===== config.mk =====
export PLATFORM = ihp-sg13g2
export DESIGN_NAME = branch_resolver
export DESIGN_NICKNAME = d
export VERILOG_FILES = /design/src/rtl/core_pkg.sv /design/src/rtl/branch_cond_unit.sv /design/src/rtl/branch_resolver.sv
export SDC_FILE = /design/constraint.sdc
export NUM_CORES = 1
export LEC_CHECK = 0
export ABC_AREA = 1
export BUFFER_PORTS_ARGS = -buffer_cell sg13g2_buf_2
export CAP_MARGIN = 20
export CORE_MARGIN = 20
export CORE_UTILIZATION = 27
export DETAILED_ROUTE_END_ITERATION = 8
export MAX_ROUTING_LAYER = Metal4
export PLACE_DENSITY = 0.56
export SLEW_MARGIN = 10
export SYNTH_ARGS = -nofsm -noshare
export SYNTH_HDL_FRONTEND = slang
export SYNTH_SLANG_ARGS = --single-unit

===== constraint.sdc =====
create_clock -name clk -period 3.7 [get_ports clk]
set_clock_uncertainty 0.15 [all_clocks]
set_input_delay 0.37 -clock clk [delete_from_list [all_inputs] [get_ports clk]]
set_output_delay 0.37 -clock clk [all_outputs]
set_load 0.005 [all_outputs]

===== src/rtl/core_pkg.sv =====
// Shared definitions for the EX-stage branch logic.
//   - funct3 encodings of the conditional branch compares
//   - resolver FSM state type
package core_pkg;

  localparam logic [2:0] F3_BEQ  = 3'b000;
  localparam logic [2:0] F3_BNE  = 3'b001;
  localparam logic [2:0] F3_BLT  = 3'b100;
  localparam logic [2:0] F3_BGE  = 3'b101;
  localparam logic [2:0] F3_BLTU = 3'b110;
  localparam logic [2:0] F3_BGEU = 3'b111;

  typedef enum logic {
    IDLE  = 1'b0,
    FLUSH = 1'b1
  } resolver_state_e;

endpackage


===== src/rtl/branch_cond_unit.sv =====
// Branch condition evaluator (purely combinational).
// Ports:
//   rs1_i, rs2_i : operands
//   funct3_i     : compare select (EQ/NE/LT/GE/LTU/GEU)
//   cond_o       : compare result; the unused encodings 010/011 give 0
module branch_cond_unit
  import core_pkg::*;
(
  input  logic [31:0] rs1_i,
  input  logic [31:0] rs2_i,
  input  logic [2:0]  funct3_i,
  output logic        cond_o
);

  always_comb begin
    cond_o = 1'b0;
    case (funct3_i)
      F3_BEQ:  cond_o = (rs1_i == rs2_i);
      F3_BNE:  cond_o = (rs1_i != rs2_i);
      F3_BLT:  cond_o = ($signed(rs1_i) <  $signed(rs2_i));
      F3_BGE:  cond_o = ($signed(rs1_i) >= $signed(rs2_i));
      F3_BLTU: cond_o = (rs1_i <  rs2_i);
      F3_BGEU: cond_o = (rs1_i >= rs2_i);
      default: cond_o = 1'b0;
    endcase
  end

endmodule


===== src/rtl/branch_resolver.sv =====
// EX-stage branch resolver, companion of the gshare predictor in IF.
// Resolves conditional/unconditional/indirect jumps, checks the IF
// prediction, drives the predictor update, issues a registered one-cycle
// redirect and a FLUSH_CYCLES-long flush of younger stages, and keeps
// saturating branch / mispredict counters.
//
// Handshake: an EX instruction fires when valid_in && ready_in. A valid
// instruction without ready_in is stalled and has no effect; it is simply
// re-evaluated every cycle until it fires. Fires arriving while a flush is
// in progress are wrong-path and are squashed.
//
// Ports:
//   clk, reset (async, active-low)
//   valid_in, ready_in           : EX handshake
//   PC_EX, IM_EX, rs1_EX, rs2_EX : instruction operands
//   funct3_EX                    : branch condition select
//   jump_ena_EX/alw/ind/pred     : jump kind and IF prediction
//   cnt_clr                      : synchronous counter clear
//   upd_ena, jump_taken_EX, mispred_EX : combinational results
//   redirect, redirect_addr, flush     : registered fetch control
//   branch_cnt, mispred_cnt            : saturating counters
//   state_dbg                          : current FSM state
module branch_resolver
  import core_pkg::*;
#(
  parameter int unsigned FLUSH_CYCLES = 2,
  parameter int unsigned CNT_W        = 32
) (
  input  logic             clk,
  input  logic             reset,
  input  logic             valid_in,
  input  logic             ready_in,
  input  logic [31:0]      PC_EX,
  input  logic [31:0]      IM_EX,
  input  logic [31:0]      rs1_EX,
  input  logic [31:0]      rs2_EX,
  input  logic [2:0]       funct3_EX,
  input  logic             jump_ena_EX,
  input  logic             jump_alw_EX,
  input  logic             jump_ind_EX,
  input  logic             jump_pred_EX,
  input  logic             cnt_clr,
  output logic             upd_ena,
  output logic             jump_taken_EX,
  output logic             mispred_EX,
  output logic             redirect,
  output logic [31:0]      redirect_addr,
  output logic             flush,
  output logic [CNT_W-1:0] branch_cnt,
  output logic [CNT_W-1:0] mispred_cnt,
  output resolver_state_e  state_dbg
);

  localparam int unsigned FCNT_W = $clog2(FLUSH_CYCLES + 1);

  resolver_state_e   state_q, state_d;
  logic [FCNT_W-1:0] fcnt_q, fcnt_d;
  logic              redirect_q, redirect_d;
  logic              flush_q, flush_d;
  logic [31:0]       addr_q, addr_d;
  logic [CNT_W-1:0]  bcnt_q, bcnt_d;
  logic [CNT_W-1:0]  mcnt_q, mcnt_d;

  logic        cond;
  logic        fire;
  logic        live;
  logic [31:0] target;
  logic [31:0] correct_addr;

  branch_cond_unit u_cond (
    .rs1_i    (rs1_EX),
    .rs2_i    (rs2_EX),
    .funct3_i (funct3_EX),
    .cond_o   (cond)
  );

  assign fire = valid_in && ready_in;
  assign live = fire && (state_q == IDLE);

  assign jump_taken_EX = jump_ena_EX && (jump_alw_EX || cond);

  // JALR clears bit 0 of the computed address.
  assign target       = jump_ind_EX ? ((rs1_EX + IM_EX) & 32'hFFFF_FFFE)
                                    : (PC_EX + IM_EX);
  assign correct_addr = jump_taken_EX ? target : (PC_EX + 32'd4);

  // Indirect jumps are never predicted, so a predicted-taken JALR is treated
  // as wrong; a predicted-taken direct target is always exact.
  assign mispred_EX = live && jump_ena_EX &&
                      ((jump_taken_EX != jump_pred_EX) ||
                       (jump_pred_EX && jump_ind_EX));

  assign upd_ena = live && jump_ena_EX && !jump_alw_EX;

  // Redirect/flush FSM
  always_comb begin
    state_d    = state_q;
    fcnt_d     = fcnt_q;
    redirect_d = 1'b0;
    flush_d    = flush_q;
    addr_d     = addr_q;
    case (state_q)
      IDLE: begin
        flush_d = 1'b0;
        if (mispred_EX) begin
          redirect_d = 1'b1;
          addr_d     = correct_addr;
          flush_d    = 1'b1;
          fcnt_d     = FCNT_W'(1);
          state_d    = FLUSH;
        end
      end
      FLUSH: begin
        if (fcnt_q == FCNT_W'(FLUSH_CYCLES)) begin
          flush_d = 1'b0;
          fcnt_d  = '0;
          state_d = IDLE;
        end else begin
          fcnt_d = fcnt_q + FCNT_W'(1);
        end
      end
      default: begin
        state_d = IDLE;
        fcnt_d  = '0;
        flush_d = 1'b0;
      end
    endcase
  end

  // Saturating counters; clear wins over a same-cycle increment.
  always_comb begin
    bcnt_d = bcnt_q;
    mcnt_d = mcnt_q;
    if (cnt_clr) begin
      bcnt_d = '0;
      mcnt_d = '0;
    end else begin
      if (live && jump_ena_EX && (bcnt_q != {CNT_W{1'b1}}))
        bcnt_d = bcnt_q + CNT_W'(1);
      if (mispred_EX && (mcnt_q != {CNT_W{1'b1}}))
        mcnt_d = mcnt_q + CNT_W'(1);
    end
  end

  always_ff @(posedge clk or negedge reset) begin
    if (!reset) begin
      state_q    <= IDLE;
      fcnt_q     <= '0;
      redirect_q <= 1'b0;
      flush_q    <= 1'b0;
      addr_q     <= '0;
      bcnt_q     <= '0;
      mcnt_q     <= '0;
    end else begin
      state_q    <= state_d;
      fcnt_q     <= fcnt_d;
      redirect_q <= redirect_d;
      flush_q    <= flush_d;
      addr_q     <= addr_d;
      bcnt_q     <= bcnt_d;
      mcnt_q     <= mcnt_d;
    end
  end

  assign redirect      = redirect_q;
  assign redirect_addr = addr_q;
  assign flush         = flush_q;
  assign branch_cnt    = bcnt_q;
  assign mispred_cnt   = mcnt_q;
  assign state_dbg     = state_q;

endmodule

Yosys cells after proc, flatten, opt, wreduce, memory -nomap -nowiden
Cells that the tools add are included.
{"block": "word_totals", "regBits": 101, "in_bits": 140, "wordCells": 63}
{"block": "classes", "add_sub_neg": 6, "n_lt_le_gt_ge": 4, "n_eq_ne": 13, "muxes": 16, "n_bitwise": 1, "n_reduce_logical": 16}
{"op": "32-bit two-way mux", "count": 6}
{"op": "32-bit by 1-bit adder with 32-bit output, second input constant", "count": 2}
{"op": "32-bit adder", "count": 2}
{"op": "32-bit >= comparator", "count": 2}
{"op": "32-bit < comparator", "count": 2}
{"op": "32-bit inequality test, second input constant", "count": 2}
{"op": "32-bit by 3-bit adder with 32-bit output, second input constant", "count": 1}
{"op": "32-bit == test", "count": 1}
{"op": "32-bit inequality test", "count": 1}
{"op": "3-bit == test, second input constant", "count": 4}
{"op": "1-bit logical AND", "count": 9}
{"op": "1-bit one-hot mux with 6 select lines", "count": 1}
{"op": "1-bit two-way mux", "count": 4}
{"op": "2-bit two-way mux", "count": 2}
{"op": "1-bit one-hot mux with 2 select lines", "count": 2}
{"op": "2-bit one-hot mux with 2 select lines", "count": 1}
{"op": "2-bit nonzero test", "count": 2}
{"op": "3-bit by 1-bit == test with 1-bit output, second input constant", "count": 1}
{"op": "3-bit zero test", "count": 1}
{"op": "2-bit by 1-bit adder with 2-bit output, second input constant", "count": 1}
{"op": "2-bit == test, second input constant", "count": 1}
{"op": "1-bit logical OR", "count": 2}
{"op": "2-bit by 1-bit inequality test with 1-bit output, second input constant", "count": 1}
{"op": "2-bit inequality test, second input constant", "count": 1}
{"op": "4 further kinds", "count": 4}

Logic depth before layout (Yosys ltp)
Gate-level depths: netlist of run 1.
{"block": "depth", "depth_word": 10, "depth_mapped": 40}

Modules after synthesis
A second synthesis of run 1 with hierarchy kept.
{"block": "unflattened", "cells_unflattened": 1558, "area_unflattened_um2": 16759.2}
{"mod": "branch_resolver", "n_inst": 1, "cells_per_inst": 1324, "area_each_um2": 14890.4, "seq_area_each_um2": 4947.9}
{"mod": "branch_cond_unit", "n_inst": 1, "cells_per_inst": 234, "area_each_um2": 1868.8, "seq_area_each_um2": 0.0}

Worst setup path after synthesis of run 1
No wires, ideal clock.
{"block": "synth_timing", "path_type": "input -> register", "start": "input port rs1_EX[25]", "end": "register mcnt_q[20] (netlist: mispred_cnt[20])", "setup_ns": 0.126, "arrival_time_ns": 2.776, "required_ns": 3.424, "slack_ns": 0.648, "cell_stages": 33, "cell_sequence": "inv_1 -> a22oi_1 -> inv_1 -> nor4_2 -> nor2b_1 -> nor2b_1 -> nand4_1 -> inv_1 -> and3_1 -> nand3_1 -> o21ai_1 -> o21ai_1 -> a21oi_1 -> nand3b_1 -> a21oi_2 -> buf_8 -> inv_8 -> o21ai_1 -> nor2_2 -> buf_4 -> nand2_2 -> inv_4 -> nand3_1 -> nor2_2 -> nand2_2 -> nor2b_2 -> nand2_2 -> nor2_2 -> nand2_2 -> nor2b_2 -> and3_1 -> nor2_1 -> nor3_2"}
{"block": "synth_between", "elab_chain_cells": 9, "word_cells_on_any_way": 14}
{"item": "start: declaration", "line_no": "branch_resolver.sv:35", "rtl": "input logic [31:0] rs1_EX,"}
{"item": "32-bit >= comparator, or another cell as far along", "line_no": "branch_cond_unit.sv:23", "rtl": "F3_BGEU: cond_o = (rs1_i >= rs2_i);"}
{"item": "1-bit one-hot mux with 6 select lines (*)", "line_no": "branch_cond_unit.sv:17", "rtl": "case (funct3_i)"}
{"item": "1-bit logical OR (*)", "line_no": "branch_resolver.sv:80", "rtl": "assign jump_taken_EX = jump_ena_EX && (jump_alw_EX || cond);"}
{"item": "1-bit logical AND (*)", "line_no": "branch_resolver.sv:80"}
{"item": "1-bit inequality test (*)", "line_no": "branch_resolver.sv:90", "rtl": "((jump_taken_EX != jump_pred_EX) ||"}
{"item": "1-bit logical OR (*)", "line_no": "branch_resolver.sv:90"}
{"item": "1-bit logical AND (*)", "line_no": "branch_resolver.sv:89", "rtl": "assign mispred_EX = live && jump_ena_EX &&"}
{"item": "1-bit logical AND (*)", "line_no": "branch_resolver.sv:140", "rtl": "if (mispred_EX && (mcnt_q != {CNT_W{1'b1}}))"}
{"item": "2-bit nonzero test (no line) (*)"}
{"item": "end signal: assignment", "line_no": "branch_resolver.sv:161", "rtl": "mcnt_q <= mcnt_d;"}
{"item": "end: declaration", "line_no": "branch_resolver.sv:62", "rtl": "logic [CNT_W-1:0] mcnt_q, mcnt_d;"}
Mark *: on every way between the ends. The rest lies on a longest branch, timed or not.
A chain may end at the register's enable or synchronous reset.

Final worst setup path of run 1
Same ends and word-level chain as after synthesis.

==> out/qor.yml, run 1 <==
clocking:
  clk_pin_slew_worst_paths_ns: 0.03
  cts-htree-levels: 4
  cts_inserted_buffers: 17
  root_driver: "buf_8"
  cts_buffer_depth: 2
  cts_sinks: 101
  clk-insertion-delay-late_ns: 0.31
  tritoncts: "built"
die:
  tap_cells: 0
  dieArea_mm2: 0.0829
  core-area_mm2: 0.0599
  num_rows: 64
  dieWidth_um: 288
  floorplan.io_pins: 242
  start_util: 0.277
  die_height_um: 288
power_and_ir_drop:
  leak_pwr_nw: 2560
  sequentialPowerShare: 0.509
  p_sw_w: 0.000879
  powerDensity_mw_per_mm2: 181
  switching_share_of_total_power: 0.244
  clockPowerShare: 0.278
  ir_worst_vdd_mv: 3.00
  intPower_w: 0.00272
  combPwrFrac: 0.213
  post-layout-total-power_w: 0.00361
global_route:
  grt_max_degree: 17
  grt_pass1_vias: 10500
  global_route.usage.metal2: 0.163
  globalRoutemetal4Util: 0.00214
  grt_resource_usage_total: 0.0997
  first_pass_grt_wire_length_um: 69600
  global_route_overflow: 0
  groute.layer.metal3.usage: 0.127
  top_usage_layer: "Metal2"
  grt_antenna_before_repair: 0
synth:
  synth_cells: 1496
  post_synth_most_frequent_cells: "294 x nand2_1, 246 x inv_1, 165 x nor2_1, 104 x a21oi_1, 101 x dfrbpq_1"
  synth_top_cell_area_share: 0.298
  synth.yosys.seq_area_share: 0.298
  post_synth_num_cell_types: 35
  ys_ff_latch: 101
  synth.most_common_cell: "nand2_1"
  synth_largest_area_cell: "dfrbpq_1"
  synth_nets: 1636
  synth-main-ff-cell: "dfrbpq_1"
  synth.area.top_cells: "dfrbpq_1 30%, nand2_1 13%, inv_1 8.1%"
  mappedNetlistArea_mm2: 0.0166
  yosys_warnings: 1
  postSynthAreaPerCell_um2: 11.1
route:
  detailed_router_iteration_count_before_antenna_repair: 5
  remaining_drc_errors: 0
  final_wirelength_um: 46200
  vias_per_cell: 5.59
  initialDrtViolationCount: 433
  final_antenna_net_count: 0
  vias: 10100
  routedWlPerCell_um: 25.5
timing:
  final_min_period_over_clock_period: 0.918
  number_of_max_fanout_violations_in_the_final_report: 1
  tightestPinTransition_ns: 0.232
  timing.max_slew.rel_slack: 0.907
  final.min_clock_period_ns: 3.40
  max_freq_mhz: 294
  finalHoldViolations: 0
  timing_max_transition_violations_final: 0
  timing.final.setup_violations: 0
setup_path:
  path_common_cell: "nand2_2"
  worstPathRequired_ns: 3.72
  path_class: "in -> reg"
  critical-path-slowest-cell: "nand3_1"
  crit_path_max_fanout: 6
  startpoint_type: "input port"
  critPathMaxStageDelay_ns: 0.19
  r2r_setup_slk_ns: 0.43
  cp-end-kind: "register"
  cp_data_arrival_time_ns: 3.42
finish:
  multiInputGateArea_mm2: 0.00988
  n_fill_cell: 4178
  insertedDiodeCount: 0
  final_net_count: 1942
  areaGrowthSynthToFinish_pct: 19.8
  regArea_mm2: 0.00495
  final_cells: 1811
  fraction_of_layout_cells_with_a_size_suffix_above_1: 0.223
placement:
  io_buffers: 241
  gpl.final_weighted_congestion: 0.689
  detailedPlacementHpwl_um: 40000
  place.detailed.instances: 1771
run_status:
  violations: "fanout limit"
  run_status: "finished with violations"
run:
  maxCapViolCount: 0
min_path:
  hp-class: "in -> reg"
[routing by layer]
metal / share of wire / wire length (um)
Metal5: 0 / 0
Metal4: 0.023 / 1060
Metal2: 0.49 / 22800
Metal3: 0.48 / 22300
[final cells by class]
class / count / area share
multi-input cells: 1102 / 0.497
flip-flops and latches: 101 / 0.249
repair buffers: 317 / 0.138
inverters: 263 / 0.0748
clock buffers: 17 / 0.0377
clock inverters: 11 / 0.00301
[metrics by stage]
stage / setup WS, ns / utilization / cell area (um^2) / setup TNS (ns) / hold WS [ns]
2_1_floorplan: 0.648 / - / 16600 / 0 / 0.124
3_3_place_gp: -0.0396 / 0.316 / 18900 / -0.0396 / 0.131
3_5_place_dp: -0.0564 / 0.316 / 18900 / -0.0564 / 0.136
4_1_cts: 0.134 / 0.329 / 19700 / 0 / 0.0777
5_1_grt: -0.0134 / 0.332 / 19900 / -0.0134 / 0.0418
6_report: 0.302 / 0.332 / 19900 / 0 / 0.0826
[final timing paths]
check                                  start                 to  cells past startpoint
max                               rs1_EX[25]    mispred_cnt[20]                     32
min                                  cnt_clr     branch_cnt[25]                      2
max reg2reg                   mispred_cnt[1]     mispred_cnt[2]                     32
min reg2reg                redirect_addr[19]  redirect_addr[19]                      2
max in group asynchronous              reset          fcnt_q[1]                      5
min in group asynchronous              reset     branch_cnt[17]                      1
[critical path: cells and delay by family]
kind,cells,cell delay [ns]
and+or+nand+nor,22,2.25
buffers and inverters,6,0.36
AOI/OAI and AO/OA,4,0.43
[power by group through the flow]
stage,logic [W],registers [W],clock network [W]
after global routing,0.000861,0.00185,0.00107
after floorplan,0.000416,0.00180,0
after detailed placement,0.000773,0.00186,0
after CTS,0.000774,0.00184,0.00103
final,0.000767,0.00184,0.00100
after global placement,0.000767,0.00186,0
[layout by cell type, fill, tap and decap left out, types with 2 or more instances in the layout]
cell      count
nand3b_1     31
inv_2        12
a21oi_1     104
nor3_1       69
a21o_1        6
nor2b_1      27
nor2_2       20
nor4_2        3
nand2b_1     29
xor2_1        4
and2_1        8
buf_1        72
nor3_2        4
dfrbpq_1     99
xnor2_1      18
buf_2       244
or2_1         3
nand4_1      13
inv_1       257
buf_16       16
nor2b_2      16
and3_1        7
nor4_1        4
inv_4         4
nand2_2      73
a221oi_1      5
dfrbpq_2      2
o21ai_1      83
mux2_1        2
nand2_1     292
nand3_1      95
a21oi_2       4
a22oi_1      16
nor2_1      163
[cells by family (layout without fill, tap and decap cells)]
logic type / Yosys count / after routing / share of synthesized area
AOI/OAI and AO/OA: 218 / 218 / 0.125
buffers and inverters: 293 / 608 / 0.109
xor gates and xnor gates: 22 / 22 / 0.0192
DFF: 101 / 101 / 0.298
muxes: 2 / 2 / 0.00219
and+or+nand+nor: 860 / 860 / 0.446
[registers in the layout, summed over array words and instances, names as in the netlist]
name / flops
flush: 1
redirect_addr: 32
branch_cnt: 32
state_dbg: 1
redirect: 1
fcnt_q: 2
mispred_cnt: 32
[repair_timing]
| action | in CTS | in global routing |
|---|---|---|
| hold buffers | 0 | 0 |
| resized for setup | 0 | 13 |
| endpoints found under the hold margin | 0 | 0 |
| endpoints found under the setup margin | 0 | 12 |
| setup buffers | 0 | 12 |
(Power assumes the default switching activity.)
==> run 2, diff against run 1 <==
--- a/config.mk
+++ b/config.mk
@@ -11,8 +11,8 @@
 export CORE_MARGIN = 20
 export CORE_UTILIZATION = 27
 export DETAILED_ROUTE_END_ITERATION = 8
-export MAX_ROUTING_LAYER = Metal4
 export PLACE_DENSITY = 0.56
+export RECOVER_POWER = 25
 export SLEW_MARGIN = 10
 export SYNTH_ARGS = -nofsm -noshare
 export SYNTH_HDL_FRONTEND = slang
==> out/qor.yml, run 2 (synthesized netlist as in run 1, its figures left out) <==
finish:
  final_cells: 1811  # unchanged
  final_common_cell: "nand2_1"
  n_fill_cell: 4181  # +0.072%
  insertedDiodeCount: 0  # unchanged
  finalCoreUtilization: 0.332  # about the same
  final_net_count: 1942  # unchanged
  fraction_of_layout_cells_with_a_size_suffix_above_1: 0.218  # -0.00497
  areaGrowthSynthToFinish_pct: 19.7  # about the same
  commonest_cells_after_routing_fill_and_taps_aside: "292 x nand2_1, 257 x inv_1, 235 x buf_2"
min_path:
  min_delay_worst_endpoint: "branch_cnt[25]"
  hold-path-cell-count: 2  # unchanged
  hold_path.startpoint: "cnt_clr"
  hp-class: "in -> reg"
power_and_ir_drop:
  ir_worst_vdd_mv: 3.00  # about the same
  leak_pwr_nw: 2560  # about the same
  powerDensity_mw_per_mm2: 181  # about the same
die:
  tap_cells: 0  # unchanged
  floorplan.io_pins: 242  # unchanged
  start_util: 0.277  # unchanged
  num_rows: 64  # unchanged
  die_height_um: 288  # unchanged
  core-area_mm2: 0.0599  # unchanged
  dieWidth_um: 288  # unchanged
  dieArea_mm2: 0.0829  # unchanged
global_route:
  grt_pass1_vias: 10400  # -0.85%
  global_route_overflow: 0  # unchanged
  grt_resource_usage_total: 0.0722  # -0.0275
  grt_antenna_before_repair: 0  # unchanged
  grt_max_degree: 17  # unchanged
  first_pass_grt_wire_length_um: 69600  # about the same
clocking:
  cts-htree-levels: 4  # unchanged
  cts_sinks: 101  # unchanged
  root_driver: "buf_8"
  clk-insertion-delay-late_ns: 0.31  # about the same
  cts_inserted_buffers: 17  # unchanged
  clk_pin_slew_worst_paths_ns: 0.03  # about the same
  cts_buffer_depth: 2  # unchanged
  tritoncts: "built"
timing:
  final.min_clock_period_ns: 3.37  # -0.0230 ns
  timing.max_slew.rel_slack: 0.892  # -0.0157
  number_of_max_fanout_violations_in_the_final_report: 1  # unchanged
  timing_max_transition_violations_final: 0  # unchanged
  max_freq_mhz: 296  # +0.68%
  final_min_period_over_clock_period: 0.912  # -0.00621
  tightestPinTransition_ns: 0.272  # +0.0395 ns
  timing.final.setup_violations: 0  # unchanged
  finalHoldViolations: 0  # unchanged
setup_path:
  crit_path_max_fanout: 6  # unchanged
  r2r_setup_slk_ns: 0.42  # about the same
  reg_to_reg_startpoint: "mispred_cnt[1]"
  critPathMaxStageDelay_ns: 0.18  # about the same
  path_common_cell: "nand2_2"
  path_class: "in -> reg"
  startpoint_type: "input port"
  worst-r2r-cell-count: 32  # unchanged
  r2r-end: "mispred_cnt[2]"
  cp_data_arrival_time_ns: 3.39  # -0.03 ns
  worstPathRequired_ns: 3.72  # about the same
  cp-end-kind: "register"
  critical-path-slowest-cell: "nand3_1"
route:
  initialDrtViolationCount: 412  # -4.8%
  final_wirelength_um: 46200  # about the same
  remaining_drc_errors: 0  # unchanged
  final_antenna_net_count: 0  # unchanged
  vias: 10100  # -0.26%
  vias_per_cell: 5.58  # -0.26%
  detailed_router_iteration_count_before_antenna_repair: 5  # unchanged
  routedWlPerCell_um: 25.5  # about the same
placement:
  io_buffers: 241  # unchanged
  detailedPlacementHpwl_um: 40000  # unchanged
  place.detailed.instances: 1771  # unchanged
  gpl.final_weighted_congestion: 0.551  # -20%
run_status:
  violations: "fanout limit"
  run_status: "finished with violations"
run:
  maxCapViolCount: 0  # unchanged
## run 2: cell types whose count changed in the layout (fill, tap and decap cells not counted)
| cell | previous run | this run |
|---|---|---|
| buf_1 | 72 | 81 |
| buf_2 | 244 | 235 |
## run 2: layout make-up
cell class	count	area [um^2]	area share
flip-flops and latches	101	4950	0.249
multi-input cells	1102	9880	0.497
inverters	263	1490	0.0749
clock buffers	17	749	0.0377
repair buffers	317	2730	0.138
clock inverters	11	59.9	0.00301
## run 2: worst max-delay path by stage
stage / from / cells after the start / end
final: rs1_EX[26] / 32 / mispred_cnt[20]
after global placement: rs1_EX[30] / 30 / mispred_cnt[20]
after CTS: rs1_EX[30] / 20 / mispred_EX
after floorplan: rs1_EX[25] / 33 / mispred_cnt[20]
after global routing: mispred_cnt[1] / 38 / mispred_cnt[20]
after detailed placement: rs1_EX[30] / 30 / mispred_cnt[20]
## run 2: stage by stage
| step | area (um^2) | TNS, ns | hold WS [ns] | setup slack [ns] | power (W) |
|---|---|---|---|---|---|
| 5_1_grt | 19900 | -0.00556 | 0.0467 | -0.00556 | 0.00378 |
| 6_report | 19900 | 0 | 0.0832 | 0.325 | 0.00360 |
| 4_1_cts | 19700 | 0 | 0.0777 | 0.134 | 0.00365 |
| 2_1_floorplan | 16600 | 0 | 0.124 | 0.648 | 0.00222 |
| 3_3_place_gp | 18900 | -0.0396 | 0.131 | -0.0396 | 0.00263 |
| 3_5_place_dp | 18900 | -0.0564 | 0.136 | -0.0564 | 0.00263 |
## run 2: what timing repair did
item,CTS,global route
setup endpoints to repair,0,12
hold buffers,0,0
setup buffers,0,12
resized for setup,0,13
## run 2: power breakdown
| part | internal (W) | total [W] | switching [W] |
|---|---|---|---|
| combinational | 0.000326 | 0.000760 | 0.000434 |
| clock | 0.000656 | 0.00100 | 0.000345 |
| sequential | 0.00173 | 0.00183 | 0.000100 |
## run 2: worst max-delay path: cells and delay by family
family                 cells  cell delay, ns
AND/OR/NAND/NOR           22            2.25
AO/OA/AOI/OAI              4            0.42
buffers and inverters      6            0.36
## run 2: routing by layer
metal | vias up | wire length, um | track usage
Metal5 | - | 0 | 0
Metal4 | 0 | 916 | 0.00214
Metal3 | 136 | 22300 | 0.127
Metal2 | 4515 | 23000 | 0.163
Metal1 | 5451 | - | -
==> run 3, diff against run 2 <==
--- a/config.mk
+++ b/config.mk
@@ -9,11 +9,12 @@
 export BUFFER_PORTS_ARGS = -buffer_cell sg13g2_buf_2
 export CAP_MARGIN = 20
 export CORE_MARGIN = 20
-export CORE_UTILIZATION = 27
+export CORE_UTILIZATION = 50
 export DETAILED_ROUTE_END_ITERATION = 8
-export PLACE_DENSITY = 0.56
+export PLACE_DENSITY = 0.85
 export RECOVER_POWER = 25
 export SLEW_MARGIN = 10
 export SYNTH_ARGS = -nofsm -noshare
 export SYNTH_HDL_FRONTEND = slang
+export SYNTH_HIERARCHICAL = 1
 export SYNTH_SLANG_ARGS = --single-unit
==> out/qor.yml, run 3 <==
run_status:
  run_status: "finished with violations"
  violations: "fanout limit"
route:
  final_antenna_net_count: 0  # unchanged
  routedWlPerCell_um: 23.0  # -9.8%
  vias: 10700  # +5.9%
  initialDrtViolationCount: 560  # +36%
  final_wirelength_um: 42900  # -7.2%
  total_metal3_wirelength_after_detailed_routing_um: 18900  # -15%
  detailed_router_iteration_count_before_antenna_repair: 5  # unchanged
  detailroute.wirelength.metal4_um: 2060  # +120%
  route.layer.metal2.wl_um: 21800  # -5.2%
  remaining_drc_errors: 0  # unchanged
  vias_per_cell: 5.74  # +2.9%
timing:
  timing.max_slew.rel_slack: 0.839  # -0.0525
  final.min_clock_period_ns: 3.42  # +0.0428 ns
  hold_ws_ns: 0.0970  # +0.0137 ns
  timing_max_transition_violations_final: 0  # unchanged
  max_freq_mhz: 293  # -1.3%
  timing.final.setup_violations: 0  # unchanged
  number_of_max_fanout_violations_in_the_final_report: 1  # unchanged
  timing.setup.tns_ns: 0  # unchanged
  finalHoldViolations: 0  # unchanged
  tightestPinTransition_ns: 0.403  # +0.132 ns
  rsz_0062_raised_after_global_routing: "true"
  final_min_period_over_clock_period: 0.924  # +0.0116
die:
  dieArea_mm2: 0.0498  # -40%
  num_rows: 47  # -27%
  tap_cells: 0  # unchanged
  start_util: 0.516  # +0.239
  core-area_mm2: 0.0325  # -46%
  dieWidth_um: 223  # -23%
  die_height_um: 223  # -23%
  floorplan.io_pins: 242  # unchanged
finish:
  commonest_cells_after_routing_fill_and_taps_aside: "356 x nand2_1, 277 x inv_1, 230 x buf_2"
  final_net_count: 1995  # +2.7%
  final_cells: 1864  # +2.9%
  fraction_of_layout_cells_with_a_size_suffix_above_1: 0.192  # -0.0261
  n_fill_cell: 1901  # -55%
  regArea_mm2: 0.00495  # about the same
  insertedDiodeCount: 0  # unchanged
  final_common_cell: "nand2_1"
  areaGrowthSynthToFinish_pct: 19.1
  multiInputGateArea_mm2: 0.0100  # +1.2%
setup_path:
  worstPathRequired_ns: 3.73  # about the same
  worst-r2r-cell-count: 30  # -6.3%
  r2r_setup_slk_ns: 0.28  # -0.14 ns
  startpoint_type: "register"
  cp-end-kind: "register"
  r2r-end: "mispred_cnt[27]"
  path_class: "reg -> reg"
  reg_to_reg_startpoint: "mispred_cnt[0]"
  critical_path.endpoint: "mispred_cnt[27]"
  critical-path-slowest-cell: "dfrbpq_1"
  cp_data_arrival_time_ns: 3.45  # +0.06 ns
  critPathMaxStageDelay_ns: 0.21  # +0.03 ns
  crit_path_max_fanout: 6  # unchanged
  worst_setup_path_startpoint: "mispred_cnt[0]"
clocking:
  clk-insertion-delay-late_ns: 0.30  # about the same
  cts_inserted_buffers: 17  # unchanged
  tritoncts: "built"
  cts_sinks: 101  # unchanged
  cts-htree-levels: 4  # unchanged
  clk_pin_slew_worst_paths_ns: 0.03  # about the same
  root_driver: "buf_8"
  cts_buffer_depth: 2  # unchanged
global_route:
  grt_resource_usage_total: 0.111  # +0.0388
  grt_pass1_vias: 10300  # -0.98%
  grt_max_degree: 17  # unchanged
  grt_antenna_before_repair: 0  # unchanged
  first_pass_grt_wire_length_um: 64700  # -7.0%
  global_route_overflow: 0  # unchanged
synth:
  ys_ff_latch: 101  # unchanged
  synth_largest_area_cell: "dfrbpq_1"
  synth_nets: 1698  # +3.8%
  mappedNetlistArea_mm2: 0.0168  # +0.98%
  synth.most_common_cell: "nand2_1"
  synth-main-ff-cell: "dfrbpq_1"
  post_synth_num_cell_types: 33  # -5.7%
  synth.yosys.seq_area_share: 0.295  # -0.00291
  synth_cells: 1558  # +4.1%
  postSynthAreaPerCell_um2: 10.8  # -3.0%
  synth_top_cell_area_share: 0.295  # -0.00291
  synth.area.top_cells: "dfrbpq_1 30%, nand2_1 15%, inv_1 8.7%"
  post_synth_most_frequent_cells: "356 x nand2_1, 267 x inv_1, 172 x nor2_1, 101 x dfrbpq_1, 96 x nand3_1"
  yosys_warnings: 4  # +3
power_and_ir_drop:
  leak_pwr_nw: 870  # -66%
  powerDensity_mw_per_mm2: 177  # -2.4%
  ir_worst_vdd_mv: 2.08  # -31%
min_path:
  hp-class: "in -> reg"
  hold_path.startpoint: "cnt_clr"
placement:
  gpl.final_weighted_congestion: 0.581  # +5.4%
  place.detailed.instances: 1828  # +3.2%
  detailedPlacementHpwl_um: 36100  # -9.8%
  io_buffers: 241  # unchanged
run:
  maxCapViolCount: 0  # unchanged
[run 3: changes by cell type after synthesis, sizes merged, moves of 9 or more]
cell    previous run  this run
a21oi            108        82
inv              263       281
nand2            365       411
nand2b            30        75
nand3b            31         7
nor2             183       196
nor2b             43        34
[run 3: area by class of cell]
type	instances	area share
multi-input combinational	1149	0.501
sequential	101	0.248
timing repair buffer	305	0.132
inverter	281	0.0784
clock buffer	17	0.0375
clock inverter	11	0.00300
[run 3: critical path, delay by kind of cell, from the launching register on]
family                 cells  cell delay (ns)
buffers and inverters      4             0.37
DFF                        1             0.21
and+or+nand+nor           26             2.57
[run 3: where the power goes]
group | switching, W | internal [W] | total, W
Clock | 0.000344 | 0.000656 | 0.00100
Combinational | 0.000429 | 0.000311 | 0.000740
Sequential | 0.0000713 | 0.00172 | 0.00179
[run 3: timing repair]
action	4_1_cts	5_1_grt
resized for setup	0	8
setup buffers	0	8
hold buffers	0	0
setup endpoints to repair	0	18
[run 3: worst min path at each step]
stage / depth (start not counted) / to
2_1_floorplan: 2 / redirect_addr[28]
3_3_place_gp: 2 / redirect_addr[9]
3_5_place_dp: 2 / redirect_addr[7]
4_1_cts: 2 / mispred_cnt[28]
5_1_grt: 2 / mispred_cnt[29]
6_report: 2 / mispred_cnt[31]
[run 3: per-layer routing]
metal / share of wire / vias up / GRT usage
Metal1: - / 5559 / -
Metal5: 0.0019 / - / 0.000639
Metal2: 0.51 / 4772 / 0.273
Metal3: 0.44 / 363 / 0.176
Metal4: 0.048 / 6 / 0.00418
[run 3: cells by family after synthesis]
group,after synthesis,synth area share
and+or+nand+nor,940,0.468
AOI/OAI and AO/OA,186,0.106
DFF,101,0.295
buffers and inverters,308,0.111
xor gates and xnor gates,23,0.0199
[run 3: through the flow]
stage / worst slack (ns) / utilization / cell area (um^2) / power (W)
floorplan: 0.429 / - / 16800 / 0.00219
CTS: 0.221 / 0.612 / 19900 / 0.00355
global placement: 0.181 / 0.587 / 19100 / 0.00253
global route: -0.0535 / 0.614 / 20000 / 0.00368
finish: 0.282 / 0.614 / 20000 / 0.00353
detailed placement: 0.0300 / 0.587 / 19100 / 0.00255
